==> src/rtl/branch_predictor_if.sv <==
// Fetch-lookup / EX-resolution bus between the pipeline and the branch predictor.
//   master : pipeline side, drives if_pc and the EX resolution fields,
//            receives the prediction, resolution result and counters.
//   slave  : branch predictor side.
interface branch_predictor_if;
   logic [31:0] if_pc;
   logic        branch_estimation;
   logic [31:0] branch_target;
   logic        ex_branch_valid;
   logic [31:0] ex_pc;
   logic        ex_taken;
   logic [31:0] ex_target;
   logic        ex_predicted_taken;
   logic [31:0] ex_predicted_target;
   logic        branch_prediction_miss;
   logic [31:0] branch_target_actual;
   logic [31:0] branch_count;
   logic [31:0] miss_count;

   modport master (
      output if_pc, ex_branch_valid, ex_pc, ex_taken, ex_target,
             ex_predicted_taken, ex_predicted_target,
      input  branch_estimation, branch_target, branch_prediction_miss,
             branch_target_actual, branch_count, miss_count
   );

   modport slave (
      input  if_pc, ex_branch_valid, ex_pc, ex_taken, ex_target,
             ex_predicted_taken, ex_predicted_target,
      output branch_estimation, branch_target, branch_prediction_miss,
             branch_target_actual, branch_count, miss_count
   );
endinterface

==> src/rtl/branch_predictor.sv <==
// Direct-mapped BTB with 2-bit saturating counters, trained by EX resolution.
//   clk   : rising-edge clock
//   reset : asynchronous active-high reset
//   bp    : slave side of branch_predictor_if
//           IF lookup  -> branch_estimation / branch_target (combinational)
//           EX resolve -> branch_prediction_miss / branch_target_actual (combinational)
//           branch_count / miss_count are registered wrap-around counters
module branch_predictor #(
   parameter int unsigned IDX_BITS = 4,
   parameter logic [1:0]  CTR_INIT = 2'b10
) (
   input logic              clk,
   input logic              reset,
   branch_predictor_if.slave bp
);
   localparam int unsigned ENTRIES  = 1 << IDX_BITS;
   localparam int unsigned TAG_LSB  = IDX_BITS + 2;
   localparam int unsigned TAG_BITS = 32 - TAG_LSB;

   logic                valid_q  [ENTRIES];
   logic [TAG_BITS-1:0] tag_q    [ENTRIES];
   logic [31:0]         target_q [ENTRIES];
   logic [1:0]          ctr_q    [ENTRIES];
   logic [31:0]         branch_count_q;
   logic [31:0]         miss_count_q;

   // Fetch-side lookup
   logic [IDX_BITS-1:0] if_idx;
   logic [TAG_BITS-1:0] if_tag;
   logic                if_hit;
   logic                unused_if_pc_lsbs;

   assign if_idx            = bp.if_pc[TAG_LSB-1:2];
   assign if_tag            = bp.if_pc[31:TAG_LSB];
   assign if_hit            = valid_q[if_idx] && (tag_q[if_idx] == if_tag);
   assign unused_if_pc_lsbs = ^bp.if_pc[1:0];

   assign bp.branch_estimation = if_hit && ctr_q[if_idx][1];
   assign bp.branch_target     = if_hit ? target_q[if_idx] : 32'd0;

   // EX-side resolution result
   logic        miss_c;
   logic [31:0] target_actual_c;

   always_comb begin
      miss_c          = 1'b0;
      target_actual_c = 32'd0;
      if (bp.ex_branch_valid) begin
         miss_c = (bp.ex_taken != bp.ex_predicted_taken) ||
                  (bp.ex_taken && (bp.ex_predicted_target != bp.ex_target));
         target_actual_c = bp.ex_taken ? bp.ex_target : bp.ex_pc + 32'd4;
      end
   end

   assign bp.branch_prediction_miss = miss_c;
   assign bp.branch_target_actual   = target_actual_c;
   assign bp.branch_count           = branch_count_q;
   assign bp.miss_count             = miss_count_q;

   // Next contents of the entry addressed by ex_pc
   logic [IDX_BITS-1:0] ex_idx;
   logic [TAG_BITS-1:0] ex_tag;
   logic                ex_hit;
   logic                wr_en;
   logic [TAG_BITS-1:0] tag_d;
   logic [31:0]         target_d;
   logic [1:0]          ctr_d;

   assign ex_idx = bp.ex_pc[TAG_LSB-1:2];
   assign ex_tag = bp.ex_pc[31:TAG_LSB];
   assign ex_hit = valid_q[ex_idx] && (tag_q[ex_idx] == ex_tag);

   always_comb begin
      wr_en    = 1'b0;
      tag_d    = tag_q[ex_idx];
      target_d = target_q[ex_idx];
      ctr_d    = ctr_q[ex_idx];
      if (bp.ex_branch_valid) begin
         if (ex_hit) begin
            wr_en = 1'b1;
            if (bp.ex_taken) begin
               if (ctr_q[ex_idx] != 2'b11) ctr_d = ctr_q[ex_idx] + 2'd1;
               target_d = bp.ex_target;
            end else if (ctr_q[ex_idx] != 2'b00) begin
               ctr_d = ctr_q[ex_idx] - 2'd1;
            end
         end else if (bp.ex_taken) begin
            // Allocation overwrites whatever aliased into this slot
            wr_en    = 1'b1;
            tag_d    = ex_tag;
            target_d = bp.ex_target;
            ctr_d    = CTR_INIT;
         end
      end
   end

   // BTB storage and performance counters
   always_ff @(posedge clk or posedge reset) begin
      if (reset) begin
         for (int unsigned i = 0; i < ENTRIES; i++) begin
            valid_q[i]  <= 1'b0;
            tag_q[i]    <= '0;
            target_q[i] <= 32'd0;
            ctr_q[i]    <= 2'b01;
         end
         branch_count_q <= 32'd0;
         miss_count_q   <= 32'd0;
      end else begin
         if (wr_en) begin
            valid_q[ex_idx]  <= 1'b1;
            tag_q[ex_idx]    <= tag_d;
            target_q[ex_idx] <= target_d;
            ctr_q[ex_idx]    <= ctr_d;
         end
         if (bp.ex_branch_valid) branch_count_q <= branch_count_q + 32'd1;
         if (miss_c)             miss_count_q   <= miss_count_q + 32'd1;
      end
   end
endmodule

==> src/flat_wrapper.sv <==
// flat-port wrapper written by rule: the top's interface ports become plain ports
module branch_predictor_flat 
#(
   parameter int unsigned IDX_BITS = 4,
   parameter logic [1:0]  CTR_INIT = 2'b10
)
  (clk, reset, bp_if_pc, bp_ex_branch_valid, bp_ex_pc, bp_ex_taken, bp_ex_target, bp_ex_predicted_taken, bp_ex_predicted_target, bp_branch_estimation, bp_branch_target, bp_branch_prediction_miss, bp_branch_target_actual, bp_branch_count, bp_miss_count);
  branch_predictor_if bp_i ();
  input logic clk;
  input logic reset;
  input wire logic [$bits(bp_i.if_pc)-1:0] bp_if_pc;
  input wire logic [$bits(bp_i.ex_branch_valid)-1:0] bp_ex_branch_valid;
  input wire logic [$bits(bp_i.ex_pc)-1:0] bp_ex_pc;
  input wire logic [$bits(bp_i.ex_taken)-1:0] bp_ex_taken;
  input wire logic [$bits(bp_i.ex_target)-1:0] bp_ex_target;
  input wire logic [$bits(bp_i.ex_predicted_taken)-1:0] bp_ex_predicted_taken;
  input wire logic [$bits(bp_i.ex_predicted_target)-1:0] bp_ex_predicted_target;
  output wire logic [$bits(bp_i.branch_estimation)-1:0] bp_branch_estimation;
  output wire logic [$bits(bp_i.branch_target)-1:0] bp_branch_target;
  output wire logic [$bits(bp_i.branch_prediction_miss)-1:0] bp_branch_prediction_miss;
  output wire logic [$bits(bp_i.branch_target_actual)-1:0] bp_branch_target_actual;
  output wire logic [$bits(bp_i.branch_count)-1:0] bp_branch_count;
  output wire logic [$bits(bp_i.miss_count)-1:0] bp_miss_count;
  assign bp_i.if_pc = bp_if_pc;
  assign bp_i.ex_branch_valid = bp_ex_branch_valid;
  assign bp_i.ex_pc = bp_ex_pc;
  assign bp_i.ex_taken = bp_ex_taken;
  assign bp_i.ex_target = bp_ex_target;
  assign bp_i.ex_predicted_taken = bp_ex_predicted_taken;
  assign bp_i.ex_predicted_target = bp_ex_predicted_target;
  assign bp_branch_estimation = bp_i.branch_estimation;
  assign bp_branch_target = bp_i.branch_target;
  assign bp_branch_prediction_miss = bp_i.branch_prediction_miss;
  assign bp_branch_target_actual = bp_i.branch_target_actual;
  assign bp_branch_count = bp_i.branch_count;
  assign bp_miss_count = bp_i.miss_count;
  branch_predictor #(.IDX_BITS(IDX_BITS), .CTR_INIT(CTR_INIT)) u_core (.clk(clk), .reset(reset), .bp(bp_i));
endmodule
==> config.mk <==
export PLATFORM = asap7
export DESIGN_NAME = branch_predictor_flat
export DESIGN_NICKNAME = d
export VERILOG_FILES = /design/src/rtl/branch_predictor_if.sv /design/src/rtl/branch_predictor.sv /design/src/flat_wrapper.sv
export SDC_FILE = /design/constraint.sdc
export NUM_CORES = 2
export LEC_CHECK = 0
export BUFFER_PORTS_ARGS = -buffer_cell BUFx2_ASAP7_75t_R
export CORE_MARGIN = 1
export CORE_UTILIZATION = 50
export CORNER = BC
export CTS_BUF_LIST = BUFx8_ASAP7_75t_R
export CTS_CLUSTER_DIAMETER = 10
export CTS_CLUSTER_SIZE = 25
export DETAILED_ROUTE_END_ITERATION = 10
export MAX_ROUTING_LAYER = M5
export PLACE_DENSITY = 0.69
export SETUP_SLACK_MARGIN = 2.0
export SLEW_MARGIN = 30
export SYNTH_ARGS = -nofsm -noshare
export SYNTH_HDL_FRONTEND = slang
export SYNTH_SLANG_ARGS = --single-unit
export TNS_END_PERCENT = 30
==> constraint.sdc <==
# times in ps, capacitances in fF
create_clock -name clk -period 7340 [get_ports clk]
set_input_delay 1101 -clock clk [delete_from_list [all_inputs] [get_ports clk]]
set_output_delay 1101 -clock clk [all_outputs]
set_load 3 [all_outputs]
==> asap7_excerpts/config.mk <==
# Some lines of asap7/config.mk
# The design's config.mk overrides what is set with ?=.
export DONT_USE_CELLS          = *x1p*_ASAP7* *xp*_ASAP7*
export DONT_USE_CELLS          += SDF* ICG*
export MIN_ROUTING_LAYER       ?= M2
export MIN_CLK_ROUTING_LAYER   ?= M4
export MAX_ROUTING_LAYER       ?= M7
==> asap7_excerpts/tech.lef <==
# Some lines of asap7/lef/asap7_tech_1x_201209.lef
LAYER M2
  TYPE ROUTING ;
  DIRECTION HORIZONTAL ;
  WIDTH 0.018 ;
  PITCH 0.045 0.036 ;
END M2
LAYER M3
  TYPE ROUTING ;
  DIRECTION VERTICAL ;
  PITCH 0.036 ;
  WIDTH 0.018 ;
END M3
LAYER M4
  TYPE ROUTING ;
  DIRECTION HORIZONTAL ;
  PITCH 0.048 ;
  WIDTH 0.024 ;
END M4
LAYER M5
  TYPE ROUTING ;
  DIRECTION VERTICAL ;
  PITCH 0.048 ;
  WIDTH 0.024 ;
END M5
LAYER M6
  TYPE ROUTING ;
  DIRECTION HORIZONTAL ;
  PITCH 0.064 ;
  WIDTH 0.032 ;
END M6
LAYER M7
  TYPE ROUTING ;
  DIRECTION VERTICAL ;
  PITCH 0.064 ;
  WIDTH 0.032 ;
  TYPE ROUTING ;
  DIRECTION VERTICAL ;
END M7
# Some lines of asap7/lef/asap7sc7p5t_28_R_1x_220121a.lef
SITE asap7sc7p5t
  CLASS CORE ;
  SIZE 0.054 BY 0.270 ;
END asap7sc7p5t
==> asap7_excerpts/setRC.tcl <==
# Some lines of asap7/setRC.tcl
# kohm/um and fF/um, for estimates until the routed wires are extracted.
set_layer_rc -layer M2 -resistance 4.62311E-02 -capacitance 1.84542E-01
set_layer_rc -layer M3 -resistance 3.63251E-02 -capacitance 1.53955E-01
set_layer_rc -layer M4 -resistance 2.03083E-02 -capacitance 1.89434E-01
set_layer_rc -layer M5 -resistance 1.93005E-02 -capacitance 1.71593E-01
set_layer_rc -layer M6 -resistance 1.18619E-02 -capacitance 1.76146E-01
set_layer_rc -layer M7 -resistance 1.25311E-02 -capacitance 1.47030E-01
set_wire_rc -signal -resistance 3.23151E-02 -capacitance 1.73323E-01
set_wire_rc -clock -resistance 5.13971E-02 -capacitance 1.44549E-01
==> asap7_excerpts/cells.lib <==
/* Parts of the Liberty data used for synthesis and timing (excerpt, values as in the source).
   Cells: for some kinds of gate, the type with the most total area after synthesis. Some cells of
   the worst setup path after synthesis are included. Delay tables are given for some arcs of that
   path, cut to the rows and columns near its slews and loads. Where several tables fit an arc's
   edges, the slowest sets its delay; tables that set no delay on this path are left out. Further
   tables are examples, with their first few index points only. All files have the units and
   conditions of the first. Other cells, attributes and tables are omitted. */
/* asap7/lib/NLDM/asap7sc7p5t_AO_RVT_FF_nldm_211120.lib.gz */
library (asap7sc7p5t_AO_RVT_FF_nldm_211120) {
  delay_model : table_lookup;
  capacitive_load_unit (1,ff);
  leakage_power_unit : "1pW";
  time_unit : "1ps";
  voltage_unit : "1V";
  nom_temperature : 0;
  nom_voltage : 0.77;
  operating_conditions (PVT_0P77V_0C) {
    process : 1;
    temperature : 0;
    voltage : 0.77;
  }
  lu_table_template (delay_template_7x7_x1) {
    variable_1 : input_net_transition;
    variable_2 : total_output_net_capacitance;
  }
  cell (AO21x1_ASAP7_75t_R) {
    area : 0.08748;
    leakage_power () {
      value : 82.0151;
    }
    pin (Y) {
      direction : output;
      function : "(A1 * A2) + (B)";
    }
    pin (A1) {
      direction : input;
      capacitance : 0.620008;
    }
    pin (A2) {
      direction : input;
      capacitance : 0.634173;
    }
    pin (B) {
      direction : input;
      capacitance : 0.634463;
    }
  }
  cell (AO22x1_ASAP7_75t_R) {
    area : 0.13122;
    pin (Y) {
      direction : output;
      function : "(A1 * A2) + (B1 * B2)";
      timing () {
        related_pin : "B1";
        timing_sense : positive_unate;
        timing_type : combinational;
        when : "(!A1 * A2 * B2)";
        cell_fall (delay_template_7x7_x1) {
          index_1 ("5, 10, 20");
          index_2 ("2.88, 5.76, 11.52");
          values ( \
            "24.2617, 31.3879, 44.9181", \
            "25.6709, 32.7941, 46.324", \
            "28.7521, 35.8788, 49.4147" \
          );
        }
      }
    }
    pin (A1) {
      direction : input;
      capacitance : 0.415121;
    }
    pin (A2) {
      direction : input;
      capacitance : 0.451093;
    }
    pin (B1) {
      direction : input;
      capacitance : 0.439486;
    }
    pin (B2) {
      direction : input;
      capacitance : 0.466129;
    }
  }
}
/* asap7/lib/NLDM/asap7sc7p5t_INVBUF_RVT_FF_nldm_220122.lib.gz */
library (asap7sc7p5t_INVBUF_RVT_FF_nldm_211120) {
  lu_table_template (delay_template_7x7_x1) {
    variable_1 : input_net_transition;
    variable_2 : total_output_net_capacitance;
  }
  cell (BUFx3_ASAP7_75t_R) {
    area : 0.08748;
    pin (Y) {
      direction : output;
      function : "A";
      timing () {
        related_pin : "A";
        timing_sense : positive_unate;
        timing_type : combinational;
        cell_rise (delay_template_7x7_x1) {
          index_1 ("10, 20");
          index_2 ("2.88, 5.76, 11.52, 23.04");
          values ( \
            "14.7776, 17.6644, 22.9715, 33.2555", \
            "17.495, 20.3944, 25.6585, 35.9459" \
          );
        }
      }
    }
    pin (A) {
      direction : input;
      capacitance : 0.693513;
    }
  }
}
/* asap7/lib/NLDM/asap7sc7p5t_OA_RVT_FF_nldm_211120.lib.gz */
library (asap7sc7p5t_OA_RVT_FF_nldm_211120) {
  cell (OA211x2_ASAP7_75t_R) {
    area : 0.11664;
    leakage_power () {
      value : 109.87;
    }
    pin (Y) {
      direction : output;
      function : "(A1 * B * C) + (A2 * B * C)";
    }
    pin (A1) {
      direction : input;
      capacitance : 0.541166;
    }
    pin (A2) {
      direction : input;
      capacitance : 0.570419;
    }
    pin (B) {
      direction : input;
      capacitance : 0.437017;
    }
    pin (C) {
      direction : input;
      capacitance : 0.447261;
    }
  }
}
/* asap7/lib/NLDM/asap7sc7p5t_SIMPLE_RVT_FF_nldm_211120.lib.gz */
library (asap7sc7p5t_SIMPLE_RVT_FF_nldm_250407) {
  lu_table_template (delay_template_7x7) {
    variable_1 : input_net_transition;
    variable_2 : total_output_net_capacitance;
  }
  cell (AND3x1_ASAP7_75t_R) {
    area : 0.08748;
    pin (Y) {
      direction : output;
      function : "(A * B * C)";
      timing () {
        related_pin : "C";
        timing_sense : positive_unate;
        timing_type : combinational;
        cell_rise (delay_template_7x7) {
          index_1 ("20, 40");
          index_2 ("0.72, 1.44, 2.88");
          values ( \
            "19.0026, 21.6116, 26.0782", \
            "20.7297, 23.4116, 27.9541" \
          );
        }
      }
    }
    pin (A) {
      direction : input;
      capacitance : 0.653322;
    }
    pin (B) {
      direction : input;
      capacitance : 0.612447;
    }
    pin (C) {
      direction : input;
      capacitance : 0.645417;
    }
  }
  cell (NAND2x1_ASAP7_75t_R) {
    area : 0.08748;
    cell_leakage_power : 73.0228;
    leakage_power () {
      value : 73.0228;
    }
    pin (Y) {
      direction : output;
      function : "(!A) + (!B)";
    }
    pin (A) {
      direction : input;
      capacitance : 1.07898;
    }
    pin (B) {
      direction : input;
      capacitance : 1.08055;
    }
  }
  cell (NAND2x2_ASAP7_75t_R) {
    area : 0.1458;
    pin (Y) {
      direction : output;
      function : "(!A) + (!B)";
      timing () {
        related_pin : "B";
        timing_sense : negative_unate;
        timing_type : combinational;
        cell_fall (delay_template_7x7) {
          index_1 ("10, 20");
          index_2 ("5.76, 11.52");
          values ( \
            "11.2237, 17.1119", \
            "13.9841, 20.1783" \
          );
        }
      }
    }
    pin (A) {
      direction : input;
      capacitance : 2.09909;
    }
    pin (B) {
      direction : input;
      capacitance : 2.22176;
    }
  }
  cell (NOR2x1_ASAP7_75t_R) {
    area : 0.08748;
    pin (Y) {
      direction : output;
      function : "(!A * !B)";
      timing () {
        related_pin : "B";
        timing_sense : negative_unate;
        timing_type : combinational;
        cell_rise (delay_template_7x7) {
          index_1 ("20, 40");
          index_2 ("0.72, 1.44, 2.88");
          values ( \
            "9.11875, 11.9025, 16.3684", \
            "11.4874, 15.1058, 20.9371" \
          );
        }
      }
    }
    pin (A) {
      direction : input;
      capacitance : 1.08944;
    }
    pin (B) {
      direction : input;
      capacitance : 1.10419;
    }
  }
  cell (XNOR2x2_ASAP7_75t_R) {
    area : 0.16038;
    pin (Y) {
      direction : output;
      function : "(A * B) + (!A * !B)";
      timing () {
        related_pin : "B";
        timing_sense : negative_unate;
        timing_type : combinational;
        when : "!A";
        cell_fall (delay_template_7x7) {
          index_1 ("10, 20, 40");
          index_2 ("1.44, 2.88");
          values ( \
            "25.7601, 28.3497", \
            "27.6704, 30.2613", \
            "30.3133, 32.8804" \
          );
        }
      }
    }
    pin (A) {
      direction : input;
      capacitance : 1.08224;
    }
    pin (B) {
      direction : input;
      capacitance : 1.01434;
    }
  }
}
/* asap7/lib/NLDM/asap7sc7p5t_SEQ_RVT_FF_nldm_220123.lib */
library (asap7sc7p5t_SEQ_RVT_FF_nldm_220123) {
  power_lut_template (passive_power_template_7x1) {
    variable_1 : input_transition_time;
  }
  cell (DFFASRHQNx1_ASAP7_75t_R) {
    area : 0.37908;
    leakage_power () {
      value : 190.671;
    }
    pin (QN) {
      direction : output;
      function : "IQN";
    }
    pin (CLK) {
      direction : input;
      capacitance : 0.503152;
      internal_power () {
        when : "(!D * !RESETN * !SETN * !QN)";
        rise_power (passive_power_template_7x1) {
          index_1 ("5, 10");
          values ( \
            "0.3345, 0.32966" \
          );
        }
      }
    }
    pin (D) {
      direction : input;
      capacitance : 0.623429;
    }
    pin (RESETN) {
      direction : input;
      capacitance : 0.802909;
    }
    pin (SETN) {
      direction : input;
      capacitance : 1.16446;
    }
    ff (IQN,IQNN) {
      clear : "!SETN";
      clocked_on : "CLK";
      next_state : "!D";
      preset : "!RESETN";
    }
  }
}
* The excerpt's cells in the synthesized netlist
** Cells by type
- DFFASRHQNx1 :: count 1040, total area 394.243 sq um
- OA211x2 :: count 947, total area 110.458 sq um
- NAND2x1 :: count 1250, total area 109.350 sq um
- AO21x1 :: count 871, total area 76.195 sq um
- XNOR2x2 :: count 114, total area 18.283 sq um
- NOR2x1 :: count 173, total area 15.134 sq um
- AND3x1 :: count 142, total area 12.422 sq um
- BUFx3 :: count 52, total area 4.549 sq um
- AO22x1 :: count 25, total area 3.280 sq um
- NAND2x2 :: count 1, total area 0.146 sq um
- other types (32) :: count 3486, total area 289.719 sq um
- all cells :: count 8101, total area 1033.780 sq um

* Cell delays on the worst setup path before layout
OpenSTA, ideal clock, no wires.
** Launch
- Path type :: input -> output
- Input arrival :: 1101.0 ps
** Arcs
- BUFx6f :: arc A to Y, edge in and out rise to rise, slew at the input 0.0 ps, fanout 10, load 8.03 fF, cell delay 12.5 ps, output arrival 1113.5 ps
- BUFx6f :: arc A to Y, edge in and out rise to rise, slew at the input 11.4 ps, fanout 10, load 6.86 fF, cell delay 15.4 ps, output arrival 1128.8 ps
- BUFx3 :: arc A to Y, edge in and out rise to rise, slew at the input 10.3 ps, fanout 10, load 7.38 fF, cell delay 19.2 ps, output arrival 1148.1 ps
- BUFx3 :: arc A to Y, edge in and out rise to rise, slew at the input 17.8 ps, fanout 10, load 7.63 fF, cell delay 21.5 ps, output arrival 1169.6 ps
- NAND2x2 :: arc B to Y, edge in and out rise to fall, slew at the input 18.5 ps, fanout 10, load 10.77 fF, cell delay 18.9 ps, output arrival 1188.5 ps
- NOR2x1 :: arc B to Y, edge in and out fall to rise, slew at the input 28.9 ps, fanout 3, load 2.22 fF, cell delay 16.1 ps, output arrival 1204.6 ps
- AND5x1 :: arc E to Y, edge in and out rise to rise, slew at the input 21.3 ps, fanout 4, load 2.80 fF, cell delay 36.8 ps, output arrival 1241.4 ps
- AND5x1 :: arc E to Y, edge in and out rise to rise, slew at the input 24.3 ps, fanout 3, load 2.72 fF, cell delay 36.8 ps, output arrival 1278.2 ps
- AND4x1 :: arc D to Y, edge in and out rise to rise, slew at the input 23.9 ps, fanout 3, load 3.12 fF, cell delay 31.9 ps, output arrival 1310.1 ps
- AND5x2 :: arc E to Y, edge in and out rise to rise, slew at the input 24.7 ps, fanout 9, load 6.49 fF, cell delay 39.5 ps, output arrival 1349.6 ps
- AND3x1 :: arc B to Y, edge in and out rise to rise, slew at the input 27.1 ps, fanout 3, load 2.74 fF, cell delay 27.2 ps, output arrival 1376.9 ps
- AND3x1 :: arc C to Y, edge in and out rise to rise, slew at the input 20.9 ps, fanout 2, load 1.65 fF, cell delay 22.3 ps, output arrival 1399.2 ps
- XNOR2x2 :: arc B to Y, edge in and out rise to fall, slew at the input 14.7 ps, fanout 1, load 0.43 fF, cell delay 24.8 ps, output arrival 1424.1 ps
- AO22x1 :: arc B1 to Y, edge in and out fall to fall, slew at the input 6.3 ps, fanout 1, load 3.00 fF, cell delay 24.9 ps, output arrival 1449.0 ps
** At the end point
- Data arrival time :: 1449.0 ps
- Data required time :: 6239.0 ps
- Setup slack :: 4790.0 ps

==> flow_summary.ini <==
[run_status]
outcome = complete, no violations

[synthesis]
synth_compound_area_frac = 0.265
syn_area_mm2 = 0.00103
syn_inst = 8101
synth-seq-area-share = 0.381
avgSynthCellArea_um2 = 0.128
netlist.top_cell.by_area = DFFASRHQNx1
synth-adder-area-share = 0.000127
synth_comb_area_leader = compound AO/OA/AOI/OAI gates
ys_types = 42
yosys-top-cells-area = DFFASRHQNx1 38%, OA211x2 11%, NAND2x1 11%, AO21x1 7.4%, AND2x2 5.3%
yosys_warnings = 1
synth_top_area_frac = 0.381
synthXorXnorAreaFrac = 0.0213
synth-simple-area-share = 0.246
synth-seq-cells = 1040

[sta]
setup-violations-final = 0
period_share = 0.380
final-hold-violation-count = 0
tns_ps = 0
finClkSkew_ps = 10.3
relSlewSlack = 0.177
rsz0062_at_grt = false
fmax_mhz = 359
final.min_clock_period_ps = 2786
tightest_slew_ps = 263
finalMaxSlewViolations = 0

[layout]
nets = 8997
layout_commonest_cell = NAND2x1
layout-drive-gt1-share = 0.288
stdcell_count = 9340
mostFrequentLayoutCells = 1249 x NAND2x1, 1040 x DFFASRHQNx1, 1040 x TIEHIx1
area_growth_pct = 6.21
n_fill_cell = 11091
num_antenna_cells = 0

[die]
fp.dieW_um = 47.5
design.core.area_mm2 = 0.00206
initial_core_util = 0.502
ios = 263
num_rows = 168
chipHeight_um = 47.5
die_area_mm2 = 0.00225

[placed_design]
place.gp.congestion = 0.719
portBuffers = 260
dp_hpwl_mm = 18.9
dp.cells = 9197

[power]
powerDensity_mw_per_mm2 = 595
irDropWorstVdd_mv = 0.229
power_leakage_nw = 598

[routing]
wl_per_cell_um = 3.47
wl_m3_mm = 15.7
dr_wl_m4_mm = 5.57
drtIter0Drc = 2929
via_count = 83829
drt-total-wl_mm = 32.4
drc_errors = 0
ant_nets = 0
wl_m2_mm = 10.2
vias_per_cell = 8.98
drtPass1Iterations = 4

[clocking]
root_buffer = BUFx8
cts_tree = built
cts_max_path_buffers = 3
htreeDepth = 3
cts_hold_buf = 0
clk_pin_slew_ps = 21
cts_setup_buffers = 0
cts_buffers = 68
postCtsResizedCells = 0
clock_sinks = 1040
insertion_delay_ps = 85

[worst_setup_path]
worstPathRequired_ps = 6239
critPathMaxStageDelay_ps = 90
critPathSlowestCell = INVx3
critPathKind = in2out
start_kind = input pin
end_kind = output port
cp_max_fo = 70
path_cells = BUFx8, INVx3, BUFx3, OA211x2, OR3x1, OA211x2, AO21x1, XNOR2x2, AND5x1, AND4x1, AND4x1, BUFx3, BUFx16f, OA21x2, BUFx2
critical_path_arrival_ps = 1685

[grt]
grt.m3_usage = 0.340
grt.overflow.total = 0
grt_usage = 0.216
grt_max_degree = 125
grt_pass1_vias = 68932
use_m4 = 0.0395
grt.busiest_layer = M2
use_m2 = 0.404
grt_pass1_wl_mm = 45.4

[hold_path]
hold_class = reg2reg

[run]
max_cap_viol_count = 0
[layout make-up]
type	instances	area, um^2	share of cell area
multi-input combinational	5548	550	0.501
sequential	1040	394	0.359
tie	1040	45.5	0.0414
timing repair buffer	386	38.6	0.0351
inverter	780	34.6	0.0315
clock buffer	76	13.3	0.0121
tap	421	12.3	0.0112
clock inverter	49	9.07	0.00826
[Yosys cell counts, drive strengths merged]
| master | number |
|---|---|
| OA33 | 8 |
| OA21 | 222 |
| AND5 | 6 |
| NOR3 | 23 |
| AND4 | 25 |
| NAND3 | 3 |
| AO222 | 1 |
| AOI21 | 28 |
| OA222 | 1 |
| OA22 | 1 |
| AO211 | 16 |
| AO32 | 13 |
| XNOR2 | 114 |
| TIEHI | 1 |
| NAND2 | 1251 |
| OR4 | 54 |
| OA211 | 947 |
| AND2 | 625 |
| DFFASRHQN | 1040 |
| OAI21 | 375 |
| OAI22 | 14 |
| AO21 | 871 |
| INV | 780 |
| XOR2 | 23 |
| NOR2 | 173 |
| AO22 | 25 |
| OA31 | 4 |
| OR2 | 68 |
| AO221 | 11 |
| OR3 | 445 |
| AOI211 | 10 |
| OR5 | 42 |
| AND3 | 142 |
| AOI22 | 6 |
| MAJ | 1 |
| BUF | 732 |
[where the power goes]
| group | internal, mW | leakage [nW] | switching (mW) |
|---|---|---|---|
| sequential | 0.245 | 119 | 0.0425 |
| combinational | 0.110 | 463 | 0.116 |
| clock | 0.0536 | 16.4 | 0.0852 |
[worst max-delay path: cells and delay by family]
kind | cells | cell delay (ps)
XOR/XNOR | 1 | 26
AO/OA/AOI/OAI | 4 | 130
buffers and inverters | 6 | 233
AND/OR/NAND/NOR | 4 | 95
[routing by layer]
| layer | part of all wire | vias up |
|---|---|---|
| M1 | - | 27899 |
| M6 | 0 | 0 |
| M3 | 0.48 | 8234 |
| M2 | 0.32 | 47097 |
| M4 | 0.17 | 599 |
| M5 | 0.029 | 0 |
| M7 | 0 | - |
[per-stage QoR]
step	setup slack [ps]	area [um^2]	hold WS (ps)	utilization	total power, mW
3_3_place_gp	4544	1070	41.5	0.518	0.511
4_1_cts	4549	1090	42.1	0.530	0.648
3_5_place_dp	4544	1070	42.1	0.519	0.514
2_1_floorplan	3550	1080	40.2	-	0.499
6_report	4554	1100	42.0	0.533	0.653
5_1_grt	4553	1100	43.1	0.533	0.669
[flip-flops by register name (all words and copies together) (netlist names)]
| register | flops |
|---|---|
| u_core.ctr_q | 32 |
| u_core.tag_q | 416 |
| u_core.valid_q | 16 |
| u_core.bp.miss_count | 32 |
| u_core.target_q | 512 |
| u_core.bp.branch_count | 32 |
[worst paths after layout]
check	startpoint	slack (ps)	depth (start not counted)	to
max reg2reg	u_core.tag_q[106]$_DFFE_PP0P_	6658	11	u_core.tag_q[398]$_DFFE_PP0P_
min in group asynchronous	reset	1033	2	u_core.target_q[36]$_DFFE_PP0P_
max in group asynchronous	reset	5854	8	u_core.target_q[55]$_DFFE_PP0P_
min reg2reg	u_core.tag_q[107]$_DFFE_PP0P_	42	1	u_core.tag_q[107]$_DFFE_PP0P_
min	u_core.tag_q[107]$_DFFE_PP0P_	42	1	u_core.tag_q[107]$_DFFE_PP0P_
max	bp_if_pc[2]	4554	15	bp_branch_target[31]
[logic make-up (layout without fill, tap and decap cells)]
| family | count (synthesis) | in the layout |
|---|---|---|
| buffers and inverters | 1512 | 1291 |
| XOR/XNOR | 137 | 137 |
| AND/OR/NAND/NOR | 2857 | 2857 |
| adder cells (fa/ha/maj) | 1 | 1 |
| other | 1 | 1040 |
| AO/OA/AOI/OAI | 2553 | 2553 |
| flip-flops | 1040 | 1040 |
(Power assumes the default switching activity.)
